[src/rtl/discrete_weighted_mixer.sv]
// Weighted resistor-ladder mixer: NUM_INPUTS unsigned sources, each scaled by its own
// fixed-point gain, summed with one shared multiplier (one MAC per clock) and
// saturated to OUT_WIDTH bits. Each accepted audio_clk_en strobe produces one mix.
module discrete_weighted_mixer #(
    parameter int unsigned NUM_INPUTS = 4,
    parameter int unsigned IN_WIDTH   = 16,
    parameter int unsigned GAIN_WIDTH = 16,
    parameter int unsigned GAIN_FRAC  = 12,
    parameter int unsigned OUT_WIDTH  = 32
) (
    input  logic                             clk,
    input  logic                             rst_n,
    input  logic                             audio_clk_en,
    input  logic [NUM_INPUTS*IN_WIDTH-1:0]   in,
    input  logic [NUM_INPUTS*GAIN_WIDTH-1:0] gains,
    output logic [OUT_WIDTH-1:0]             out,
    output logic                             out_valid,
    output logic                             busy,
    output logic                             overrun
);

    localparam int unsigned IdxW  = $clog2(NUM_INPUTS);
    localparam int unsigned ProdW = IN_WIDTH + GAIN_WIDTH;
    // Headroom for NUM_INPUTS full-scale products, so the accumulator never wraps.
    localparam int unsigned AccW  = ProdW + IdxW;
    // Wide enough to hold both the shifted sum and the saturation limit.
    localparam int unsigned ExtW  = ((AccW > OUT_WIDTH) ? AccW : OUT_WIDTH) + 1;
    localparam logic [IdxW-1:0] LastIdx = IdxW'(NUM_INPUTS - 1);

    typedef enum logic [1:0] {StIdle, StMac, StDone} state_e;

    state_e                          state_q, state_d;
    logic [IdxW-1:0]                 idx_q, idx_d;
    logic [AccW-1:0]                 acc_q, acc_d;
    logic [NUM_INPUTS*IN_WIDTH-1:0]  snap_in_q, snap_in_d;
    logic [NUM_INPUTS*GAIN_WIDTH-1:0] snap_gain_q, snap_gain_d;
    logic [OUT_WIDTH-1:0]            out_q, out_d;
    logic                            out_valid_q, out_valid_d;
    logic                            busy_q, busy_d;
    logic                            overrun_q, overrun_d;

    logic [IN_WIDTH-1:0]             cur_in;
    logic [GAIN_WIDTH-1:0]           cur_gain;
    logic [ProdW-1:0]                prod;
    logic [ExtW-1:0]                 shifted;
    logic [ExtW-1:0]                 sat_max;

    // Shared multiplier and saturating output scaler.
    always_comb begin
        cur_in   = snap_in_q[idx_q*IN_WIDTH +: IN_WIDTH];
        cur_gain = snap_gain_q[idx_q*GAIN_WIDTH +: GAIN_WIDTH];
        prod     = ProdW'(cur_in) * ProdW'(cur_gain);
        shifted  = ExtW'(acc_q >> GAIN_FRAC);
        sat_max  = ExtW'({OUT_WIDTH{1'b1}});
    end

    // Next-state logic for the mix sequencer and its datapath.
    always_comb begin
        state_d     = state_q;
        idx_d       = idx_q;
        acc_d       = acc_q;
        snap_in_d   = snap_in_q;
        snap_gain_d = snap_gain_q;
        out_d       = out_q;
        out_valid_d = 1'b0;
        overrun_d   = 1'b0;

        unique case (state_q)
            StIdle: begin
                if (audio_clk_en) begin
                    snap_in_d   = in;
                    snap_gain_d = gains;
                    acc_d       = '0;
                    idx_d       = '0;
                    state_d     = StMac;
                end
            end
            StMac: begin
                overrun_d = audio_clk_en;
                acc_d     = acc_q + AccW'(prod);
                if (idx_q == LastIdx) begin
                    idx_d   = '0;
                    state_d = StDone;
                end else begin
                    idx_d = idx_q + 1'b1;
                end
            end
            StDone: begin
                overrun_d   = audio_clk_en;
                out_d       = (shifted > sat_max) ? {OUT_WIDTH{1'b1}} : shifted[OUT_WIDTH-1:0];
                out_valid_d = 1'b1;
                state_d     = StIdle;
            end
            default: state_d = StIdle;
        endcase

        busy_d = (state_d != StIdle);
    end

    // State and datapath registers; reset aborts any mix in flight.
    always_ff @(posedge clk or negedge rst_n) begin
        if (!rst_n) begin
            state_q     <= StIdle;
            idx_q       <= '0;
            acc_q       <= '0;
            snap_in_q   <= '0;
            snap_gain_q <= '0;
            out_q       <= '0;
            out_valid_q <= 1'b0;
            busy_q      <= 1'b0;
            overrun_q   <= 1'b0;
        end else begin
            state_q     <= state_d;
            idx_q       <= idx_d;
            acc_q       <= acc_d;
            snap_in_q   <= snap_in_d;
            snap_gain_q <= snap_gain_d;
            out_q       <= out_d;
            out_valid_q <= out_valid_d;
            busy_q      <= busy_d;
            overrun_q   <= overrun_d;
        end
    end

    assign out       = out_q;
    assign out_valid = out_valid_q;
    assign busy      = busy_q;
    assign overrun   = overrun_q;

endmodule

[config.mk]
export PLATFORM = ihp-sg13g2
export DESIGN_NAME = discrete_weighted_mixer
export DESIGN_NICKNAME = d
export VERILOG_FILES = /design/src/rtl/discrete_weighted_mixer.sv
export SDC_FILE = /design/constraint.sdc
export NUM_CORES = 1
export LEC_CHECK = 0
export ABC_AREA = 1
export BUFFER_PORTS_ARGS = -buffer_cell sg13g2_buf_1
export CAP_MARGIN = 10
export CORE_MARGIN = 20
export CORE_UTILIZATION = 43
export CTS_BUF_LIST = sg13g2_buf_4
export DETAILED_ROUTE_END_ITERATION = 16
export SLEW_MARGIN = 20
export SYNTH_ARGS = -nofsm -noshare
export SYNTH_HDL_FRONTEND = slang
export SYNTH_SLANG_ARGS = --single-unit
[constraint.sdc]
create_clock -name clk -period 3.6 [get_ports clk]
set_input_delay 0.36 -clock clk [delete_from_list [all_inputs] [get_ports clk]]
set_output_delay 0.36 -clock clk [all_outputs]
set_load 0.05 [all_outputs]
Word-level counts from Yosys, hierarchy flattened. Cells that the tools add are included.

Bits in registers: 201. Input bits: 131. Output and inout bits: 35.

Add/subtract/negate cells: 2. $mul: 1. Magnitude comparators: 1. Equal/unequal tests: 4. Shifts and indexed selects: 2. Multiplexer cells: 11. Reductions and logical operators: 6.

Operators by type and width (number): 64-bit by 7-bit variable part select with 16-bit output (2); 34-bit case mux with 2 select lines (1); 34-bit by 32-bit adder with 34-bit output (1); 34-bit 2-to-1 mux (1); 22-bit by 32-bit greater-than comparator with 1-bit output, second input constant (1); 16-bit by 16-bit multiplier with 32-bit output (1); 32-bit 2-to-1 mux (1); 2-bit 2-to-1 mux (4); 2-bit case mux with 2 select lines (2); 2-bit == test, second input constant (2); 2-bit AND reduction (2); 2-bit nonzero test (2); 2-bit by 1-bit adder with 2-bit output, second input constant (1); 2-bit by 1-bit == test with 1-bit output, second input constant (1); 2-bit logical NOT (1); 1-bit 2-to-1 mux (2); 2-bit != test, second input constant (1); 2-bit OR reduction (1).

Depth between registers and ports, before layout. Gate-level depths: netlist of the first run.

Depth after elaboration: 4. Mapped depth: 60. Mapped depth without buffers: 58.

Worst setup path after synthesis of the first run. No wires, ideal clock.

Path kind: register to register. From: register idx_q[1]. To: register acc_q[33]. Library setup time: 0.117 ns. Arrival time: 3.763 ns. Setup slack: -0.279 ns. Stages on the path, launching flop included: 46. Clock period less this slack: 3.879 ns. Cells stage by stage: dfrbpq_1 -> buf_8 -> inv_16 -> nor2_2 -> buf_16 -> buf_8 -> buf_16 -> a22oi_1 -> nand2b_2 -> buf_8 -> inv_8 -> nor2_1 -> xnor2_1 -> xor2_1 -> xnor2_1 -> xor2_1 -> xor2_1 -> xor2_1 -> [10 not listed] -> nand3_1 -> nand2_1 -> nand2_2 -> nand2_2 -> nand2_2 -> nand2_1 -> nand2_2 -> nand2_2 -> nand3_1 -> nand2_1 -> nand3_1 -> nand2_2 -> nand2_2 -> nand2_2 -> nand2_2 -> nand2_1 -> nand3_1 -> nand2_1.

Longest elaborated chain between the ends: 4. Elaborated cells between the ends (all ways): 5. Those cells by class: add/sub: 1; mul: 1; shift: 2; mux: 1.

Ends and longest elaborated chain: start: declaration (line 33) `logic [IdxW-1:0] idx_q, idx_d;`; start signal: assignment (line 114) `idx_q <= idx_d;`; 64-bit by 7-bit variable part select with 16-bit output (on tied branches) (line 50, 51); 16-bit by 16-bit multiplier with 32-bit output * (line 52) `prod = ProdW'(cur_in) * ProdW'(cur_gain);`; 34-bit by 32-bit adder with 34-bit output * (line 80) `acc_d = acc_q + AccW'(prod);`; 34-bit case mux with 2 select lines * (line 68) `unique case (state_q)`; end signal: assignment (line 105) `acc_q <= '0;`; end signal: assignment (line 115) `acc_q <= acc_d;`; end: declaration (line 34) `logic [AccW-1:0] acc_q, acc_d;`.

Mark *: on every way between the ends. The rest lies on a longest branch, timed or not. A chain may end at the register's enable or synchronous reset.

Worst setup path after layout of the first run.
From: register idx_q[1]. To: register acc_q[32].

The elaborated chain is that of the path after synthesis.

==> reports/qor.txt, run 1 <==
status -> finished, violations left
failing checks -> fanout limit, setup timing
Mapped Cells -> 2714
grt ovf -> 0
Root Driver -> buf_4
Routed Antenna Nets -> 0
Reg2Reg Setup Slack -> -0.87 ns
largest net degree at the start of global routing -> 17
Final min period -> 4.47 ns
max cap viols -> 0
total die area -> 0.107 mm2
Die Y -> 327 um
Clock Sinks -> 191
first-pass GRT wire length -> 131000 um
Synth cell types -> 36
grt Metal2 use -> 24.9%
hold path depth -> 3
CTS tree -> built
reg-to-reg critical path startpoint -> idx_q[1]
vias in the first global route -> 21100
# IOs -> 166
unrepaired setup endpoints after global routing -> true
CTS buffer count -> 49
number of port buffers -> 155
Worst R2R End -> acc_q[32]
HPWL Detailed -> 69200 um
DRC viols -> 0
Tapcell Cnt -> 0
routed len/inst -> 20.8 um
Startpoint Class -> flip-flop
Post-Place Cells -> 3831
Slew headroom -> 79.0%
Final Max Tran Viols -> 0
Die W -> 327 um
YS warnings -> 1
Post-synth top cells -> nand2_1 (360), nor2_1 (341), xor2_1 (221)
Setup Skew -> 0.0225 ns
Initial Util -> 43.6%
Fin. Hold Viols -> 0
Metal3 Usage GRT -> 16.0%
Synth top area share -> 26.4%
worst slew pin tran -> 0.526 ns
max incr delay on CP -> 0.20 ns
most frequent CP cell -> nand2_2
largest fanout on the critical path -> 8
synth-to-layout area growth -> 29.1%
critical path endpoint category -> flip-flop
worst-path cell with the longest stage delay -> dfrbpq_2
fin nets -> 4183
row count -> 75
Worst Hold Path EP -> snap_gain_q[38]
area leader, netlist -> dfrbpq_1
Worst EP arrival -> 4.77 ns
Setup WS post-layout -> -0.866 ns
pins over their fanout limit -> 1
CTS max path bufs -> 3
cts hold-fix bufs -> 0
number of vias per cell -> 5.27
Area contributors post-synth -> dfrbpq_1 (26%), xor2_1 (9.1%), xnor2_1 (8.6%)
via count -> 21300
Top Usage Layer GRT -> Metal2
H-Tree Level Count -> 5
synthesized cell area -> 0.0354 mm2
final setup violation count -> 18
Worst EP required -> 3.90 ns
worst hold start -> gains[38]
Setup CP Type -> flip-flop to flip-flop
clock-pin slew on the worst setup and hold paths -> 0.05 ns
# diodes -> 0
Setup TNS -> -9.38 ns
Fmax -> 224 MHz
cell area after layout -> 0.0457 mm2
Hold WC Path Type -> input pin to flip-flop
most common cell in the netlist -> nand2_1
sequential area share after synthesis -> 26.4%
layout cell share with drive strength beyond 1 -> 11.7%
non-filler cells, final -> 4052
Main synth FF type -> dfrbpq_1
initial antenna violation count -> 0
area after detailed placement -> 0.0432 mm2
Core ar. -> 0.0812 mm2
GRT Total Usage -> 10.1%
GR Util Metal4 -> 0.310%
final worst path period share -> 124%
drt pass-1 iters -> 5
worst-case reg-to-reg path depth -> 50
total wire length -> 84200 um
DRT iter0 DRCs -> 1018
syn avg cell area -> 13.1 um2
Synth Register Bits -> 191
RePlAce Congestion -> 0.541
Clock Latency Late Sink -> 0.43 ns
how the worst max path moves through the flow:
stage              from        end  slack, ns  cells past startpoint
2_1_floorplan  idx_q[1]  acc_q[33]      -0.22                     46
3_3_place_gp   idx_q[1]  acc_q[33]      -0.69                     44
3_5_place_dp   idx_q[1]  acc_q[33]      -0.81                     44
4_1_cts        idx_q[0]  acc_q[32]      -0.65                     43
5_1_grt        idx_q[1]  acc_q[32]      -1.25                     45
6_report       idx_q[1]  acc_q[32]      -0.87                     50
final cells by class:
type	count	area, um2
Clock buffer	49	711
Clock inverter	2	10.9
Fill cell	4733	35500
Inverter	248	1550
Multi-Input combinational cell	2151	22700
Sequential cell	191	9360
Tie cell	10	72.6
Timing Repair Buffer	1401	11400
per-stage QoR:
| step | util, % | worst slack (ns) | hold WS [ns] |
|---|---|---|---|
| after floorplan | - | -0.223 | 0.267 |
| after global routing | 56.3 | -1.25 | 0.0303 |
| after CTS | 55.6 | -0.653 | 0.0522 |
| final | 56.3 | -0.866 | 0.114 |
| after global placement | 53.1 | -0.695 | 0.278 |
| after detailed placement | 53.1 | -0.805 | 0.280 |
placed cells by master (no fill, tap or decap), types with 61 or more instances in the layout:
| cell type | count |
|---|---|
| nor2b_1 | 77 |
| a21oi_1 | 153 |
| buf_1 | 1267 |
| o21ai_1 | 121 |
| dfrbpq_1 | 189 |
| buf_4 | 73 |
| nand2b_1 | 61 |
| nor2_1 | 316 |
| inv_1 | 219 |
| xnor2_1 | 210 |
| xor2_1 | 221 |
| nand2_1 | 332 |
| mux2_1 | 108 |
| nand2_2 | 141 |
| nand3_1 | 130 |
repair_timing:
| action | in CTS | in global routing |
|---|---|---|
| cloned | 0 | 0 |
| setup buffers | 200 | 64 |
| setup endpoints to repair | 16 | 21 |
| resized for setup | 49 | 60 |
| pin swaps | 84 | 112 |
flip-flops by register name (all words and copies together) (netlist names):
register     cells
idx_q            2
overrun          1
busy             1
state_q          2
acc_q           34
out             22
out_valid        1
snap_in_q       64
snap_gain_q     64
per-layer routing:
layer   vias up  part of all wire (%)  wire (um)
Metal1    11400                     -          -
Metal2     9308                    52      44000
Metal4        4                   4.8       4020
Metal5        -                 0.014         12
Metal3      621                    43      36100
cells by family (layout without fill, tap and decap cells):
family	Yosys count	in the layout	synth area share, %
AND/OR/NAND/NOR	1221	1221	28.9
XOR/XNOR	431	431	17.7
AO/OA/AOI/OAI	391	391	10.9
buffers and inverters	371	1700	10.5
flip-flops	191	191	26.4
multiplexers	108	108	5.53
other	1	10	0.0205
critical path: cells and delay by family, from the launching register on:
kind,cells,cell delay [ns]
xor gates and xnor gates,7,1.11
buffers and inverters,12,0.94
and+or+nand+nor,30,1.98
DFF,1,0.20
AOI/OAI and AO/OA,1,0.08
Power of run 1 is not shown: default switching activity piles up to over one toggle a cycle in this logic, so the estimate is an artifact.
==> run 2: changes to the inputs <==
Settings changed: CELL_PAD_IN_SITES_DETAIL_PLACEMENT from default to 0, CELL_PAD_IN_SITES_GLOBAL_PLACEMENT from default to 1, HOLD_SLACK_MARGIN from default to 0.15, PLACE_DENSITY_LB_ADDON from default to 0.1.
==> run 2 against run 1 <==
Effect of this change: the flow still finishes with violations (fanout limit, setup timing); fmax down 2.8%; flip-flop and latch count unchanged; non-clock buffer count is 239 higher; register-to-register slack got worse by 0.13 ns; core utilization is 3.4 points higher; wire length rose by 6.2%; critical path depth shrank 3; highest routed layer unchanged.
==> reports/qor.txt, run 2 (synthesis results as in run 1) <==
Fin. Hold Viols -> 0
Die W -> 327 um
CTS max path bufs -> 3
Worst EP arrival -> 4.91 ns
layout cell share with drive strength beyond 1 -> 11.1%
synth-to-layout area growth -> 36.9%
max cap viols -> 0
clock-pin slew on the worst setup and hold paths -> 0.08 ns
initial antenna violation count -> 0
CTS tree -> built
drt pass-1 iters -> 5
Clock Latency Late Sink -> 0.46 ns
number of vias per cell -> 5.06
final worst path period share -> 128%
Setup TNS -> -12.20 ns
HPWL Detailed -> 70200 um
commonest non-fill, non-tap cell in the layout -> buf_1
critical path endpoint category -> flip-flop
Worst EP required -> 3.92 ns
Hold WS -> 0.214 ns
H-Tree Level Count -> 5
unrepaired setup endpoints after global routing -> true
routed len/inst -> 20.8 um
Final Max Tran Viols -> 0
Hold WC Path Type -> input pin to flip-flop
# diodes -> 0
final setup violation count -> 19
Startpoint Class -> flip-flop
total wire length -> 89400 um
Setup Skew -> 0.0427 ns
vias in the first global route -> 21900
DRT iter0 DRCs -> 949
worst-case reg-to-reg path depth -> 47
Core ar. -> 0.0812 mm2
failing checks -> fanout limit, setup timing
first-pass GRT wire length -> 141000 um
DRC viols -> 0
Initial Util -> 43.6%
row count -> 75
largest net degree at the start of global routing -> 17
Post-Place Worst Slack -> -0.798 ns
FILL cells -> 4664
Die Y -> 327 um
via count -> 21700
Routed Antenna Nets -> 0
total die area -> 0.107 mm2
pins over their fanout limit -> 1
worst-path cell with the longest stage delay -> dfrbpq_2
largest fanout on the critical path -> 8
Root Driver -> buf_4
status -> finished, violations left
number of port buffers -> 155
# IOs -> 166
grt ovf -> 0
Post-Place Cells -> 3898
Final min period -> 4.59 ns
Slew headroom -> 76.2%
Tapcell Cnt -> 0
Clock Sinks -> 191
hold path depth -> 3
biggest regs -> snap_gain_q x64, snap_in_q x64, acc_q x34
most frequent cells in the layout -> buf_1 (1373), nand2_1 (333), nor2_1 (320)
Setup WS post-layout -> -0.994 ns
worst slew pin tran -> 0.596 ns
non-filler cells, final -> 4291
most frequent CP cell -> nand2_2
CTS buffer count -> 49
fin nets -> 4422
GRT Total Usage -> 10.9%
Setup CP Type -> flip-flop to flip-flop
RePlAce Congestion -> 0.545
Fmax -> 218 MHz
max incr delay on CP -> 0.21 ns
run 2: worst paths after layout:
check                        startpoint         to  slack (ns)
setup / recovery               idx_q[1]  acc_q[32]       -0.99
hold / removal             audio_clk_en    overrun        0.21
setup reg to reg               idx_q[1]  acc_q[32]       -0.99
hold reg to reg                  out[0]     out[0]        0.29
max in group asynchronous         rst_n   acc_q[3]        2.35
min in group asynchronous         rst_n    out[17]        0.60
run 2: routing by layer:
layer	wire length, um	track usage (%)
Metal2	48000	27.1
Metal3	38100	17.1
Metal4	3310	0.600
Metal5	5	0
run 2: final cells by class:
class	count	area, um2	area share (%)
Timing Repair Buffer	1640	14200	29.2
Inverter	248	1550	3.20
Sequential cell	191	9360	19.3
Clock inverter	2	10.9	0.0224
Tie cell	10	72.6	0.150
Clock buffer	49	711	1.47
Multi-Input combinational cell	2151	22600	46.7
run 2: stage by stage:
stage	utilization, %	instance area, um2
after floorplan	-	35600
after global placement	53.7	43600
after detailed placement	53.7	43600
after CTS	59.0	47900
after global routing	59.7	48500
final	59.7	48500
run 2: worst max-delay path, delay by kind of cell, from the launching register on:
family / cells / cell delay [ns]
AOI/OAI and AO/OA: 1 / 0.07
DFF: 1 / 0.21
buffers and inverters: 7 / 0.60
xor gates and xnor gates: 10 / 1.61
and+or+nand+nor: 29 / 1.96
run 2: timing repair:
action                                  4_1_cts  5_1_grt
resized for setup                            44       59
hold buffers                                128        0
setup buffers                               172       71
endpoints found under the setup margin       18       22
hold endpoints to repair                    128        0
pin swaps                                    84       91
Power of run 2 is left out for the same reason.
==> run 3: changes to the inputs <==
Settings changed: CORE_UTILIZATION 43 to 53.
Clock period 3.6 ns to 5.5 ns, I/O delays scaled along.
==> run 3 against run 2 <==
Effect of this change: the run ends with fanout limit unresolved; fmax fell by 6.8%; clock skew fell by 0.0082 ns; core utilization fell by 4.3 points; global-route usage fell by 0.56 points; wire length fell by 21%; register-to-register slack improved by 1.6 ns; largest cell class unchanged; setup slack improved by 1.6 ns; critical path type unchanged; via count fell by 22%; critical endpoint is now acc_q[33].
==> reports/qor.txt, run 3 (synthesis results as in run 1) <==
DRT iter0 DRCs -> 728
vias in the first global route -> 17200
final worst path period share -> 89.6%
worst-case reg-to-reg path depth -> 41
routed len/inst -> 24.0 um
cell area after layout -> 0.0362 mm2
DRC viols -> 0
H-Tree Level Count -> 5
Routed Antenna Nets -> 0
final setup violation count -> 0
most frequent cells in the layout -> nand2_1 (360), nor2_1 (341), buf_1 (299)
drt pass-1 iters -> 4
Post-Place Worst Slack -> 0.490 ns
status -> finished, violations left
Hold WC Path Type -> flip-flop to flip-flop
reg-to-reg critical path startpoint -> idx_q[0]
Root Driver -> buf_4
Fin. Hold Viols -> 0
max cap viols -> 0
worst hold start -> out[7]
commonest non-fill, non-tap cell in the layout -> nand2_1
synth-to-layout area growth -> 2.27%
Core ar. -> 0.0654 mm2
Setup TNS -> 0 ns
cts hold-fix bufs -> 0
via count -> 17100
# diodes -> 0
unrepaired setup endpoints after global routing -> false
failing checks -> fanout limit
layout cell share with drive strength beyond 1 -> 9.01%
Multi-input gate area -> 0.0223 mm2
Final min period -> 4.93 ns
Die Y -> 299 um
Setup Skew -> 0.0344 ns
Hold WS -> 0.290 ns
biggest regs -> snap_gain_q x64, snap_in_q x64, acc_q x34
worst-path cell with the longest stage delay -> nand3_1
Setup WS post-layout -> 0.573 ns
area after detailed placement -> 0.0355 mm2
total die area -> 0.0892 mm2
largest fanout on the critical path -> 8
RePlAce Congestion -> 0.556
largest net degree at the start of global routing -> 17
number of port buffers -> 155
initial antenna violation count -> 0
most frequent CP cell -> nand2_1
total wire length -> 70800 um
grt ovf -> 0
hold path depth -> 2
number of vias per cell -> 5.78
HPWL Detailed -> 59900 um
Final Max Tran Viols -> 0
Clock Latency Late Sink -> 0.44 ns
Slew headroom -> 70.1%
Setup CP Type -> flip-flop to flip-flop
Fmax -> 203 MHz
CTS max path bufs -> 3
Worst EP arrival -> 5.23 ns
Tapcell Cnt -> 0
Worst setup startpoint -> idx_q[0]
Worst EP required -> 5.81 ns
Startpoint Class -> flip-flop
worst slew pin tran -> 0.749 ns
FILL cells -> 3862
# IOs -> 166
CTS tree -> built
CTS buffer count -> 49
fin nets -> 3083
Die W -> 299 um
GRT Total Usage -> 10.4%
max incr delay on CP -> 0.41 ns
clock-pin slew on the worst setup and hold paths -> 0.05 ns
FF/Latch Area -> 0.00936 mm2
critical path endpoint category -> flip-flop
first-pass GRT wire length -> 110000 um
Clock Sinks -> 191
row count -> 67
Initial Util -> 54.2%
pins over their fanout limit -> 1
-- run 3: worst paths after layout --
kind                                 end  slack (ns)
max reg2reg                    acc_q[33]        0.57
min in group asynchronous        out[14]        0.52
min                               out[7]        0.29
min reg2reg                       out[7]        0.29
max in group asynchronous  snap_in_q[50]        4.02
max                            acc_q[33]        0.57
-- run 3: layer usage --
metal   global-route usage (%)  wire length [um]
Metal2                    24.7             36200
Metal3                    17.4             32600
Metal4                  0.0432              1960
Metal5                       0                37
-- run 3: layout make-up --
cell class,count,area share (%)
timing repair buffer,301,6.08
multi-input combinational,2151,61.6
sequential,191,25.8
clock inverter,1,0.0150
clock buffer,49,1.96
tie,10,0.200
inverter,248,4.28
-- run 3: worst max-delay path: cells and delay by family (launching register included) --
kind                      cells  cell delay [ns]
xor gates and xnor gates     11             1.78
and+or+nand+nor              26             2.13
buffers and inverters         4             0.65
DFF                           1             0.27
-- run 3: per-stage QoR --
stage,utilization [%],std cells
final,55.4,2951
after global routing,55.4,2951
after CTS,55.3,2947
after detailed placement,54.2,2897
after global placement,54.2,2897
after floorplan,-,2723
-- run 3: repair_timing --
item | 4_1_cts | 5_1_grt
setup buffers | 0 | 4
endpoints found under the setup margin | 0 | 4
resized for setup | 0 | 1
Power of run 3 is left out for the same reason.
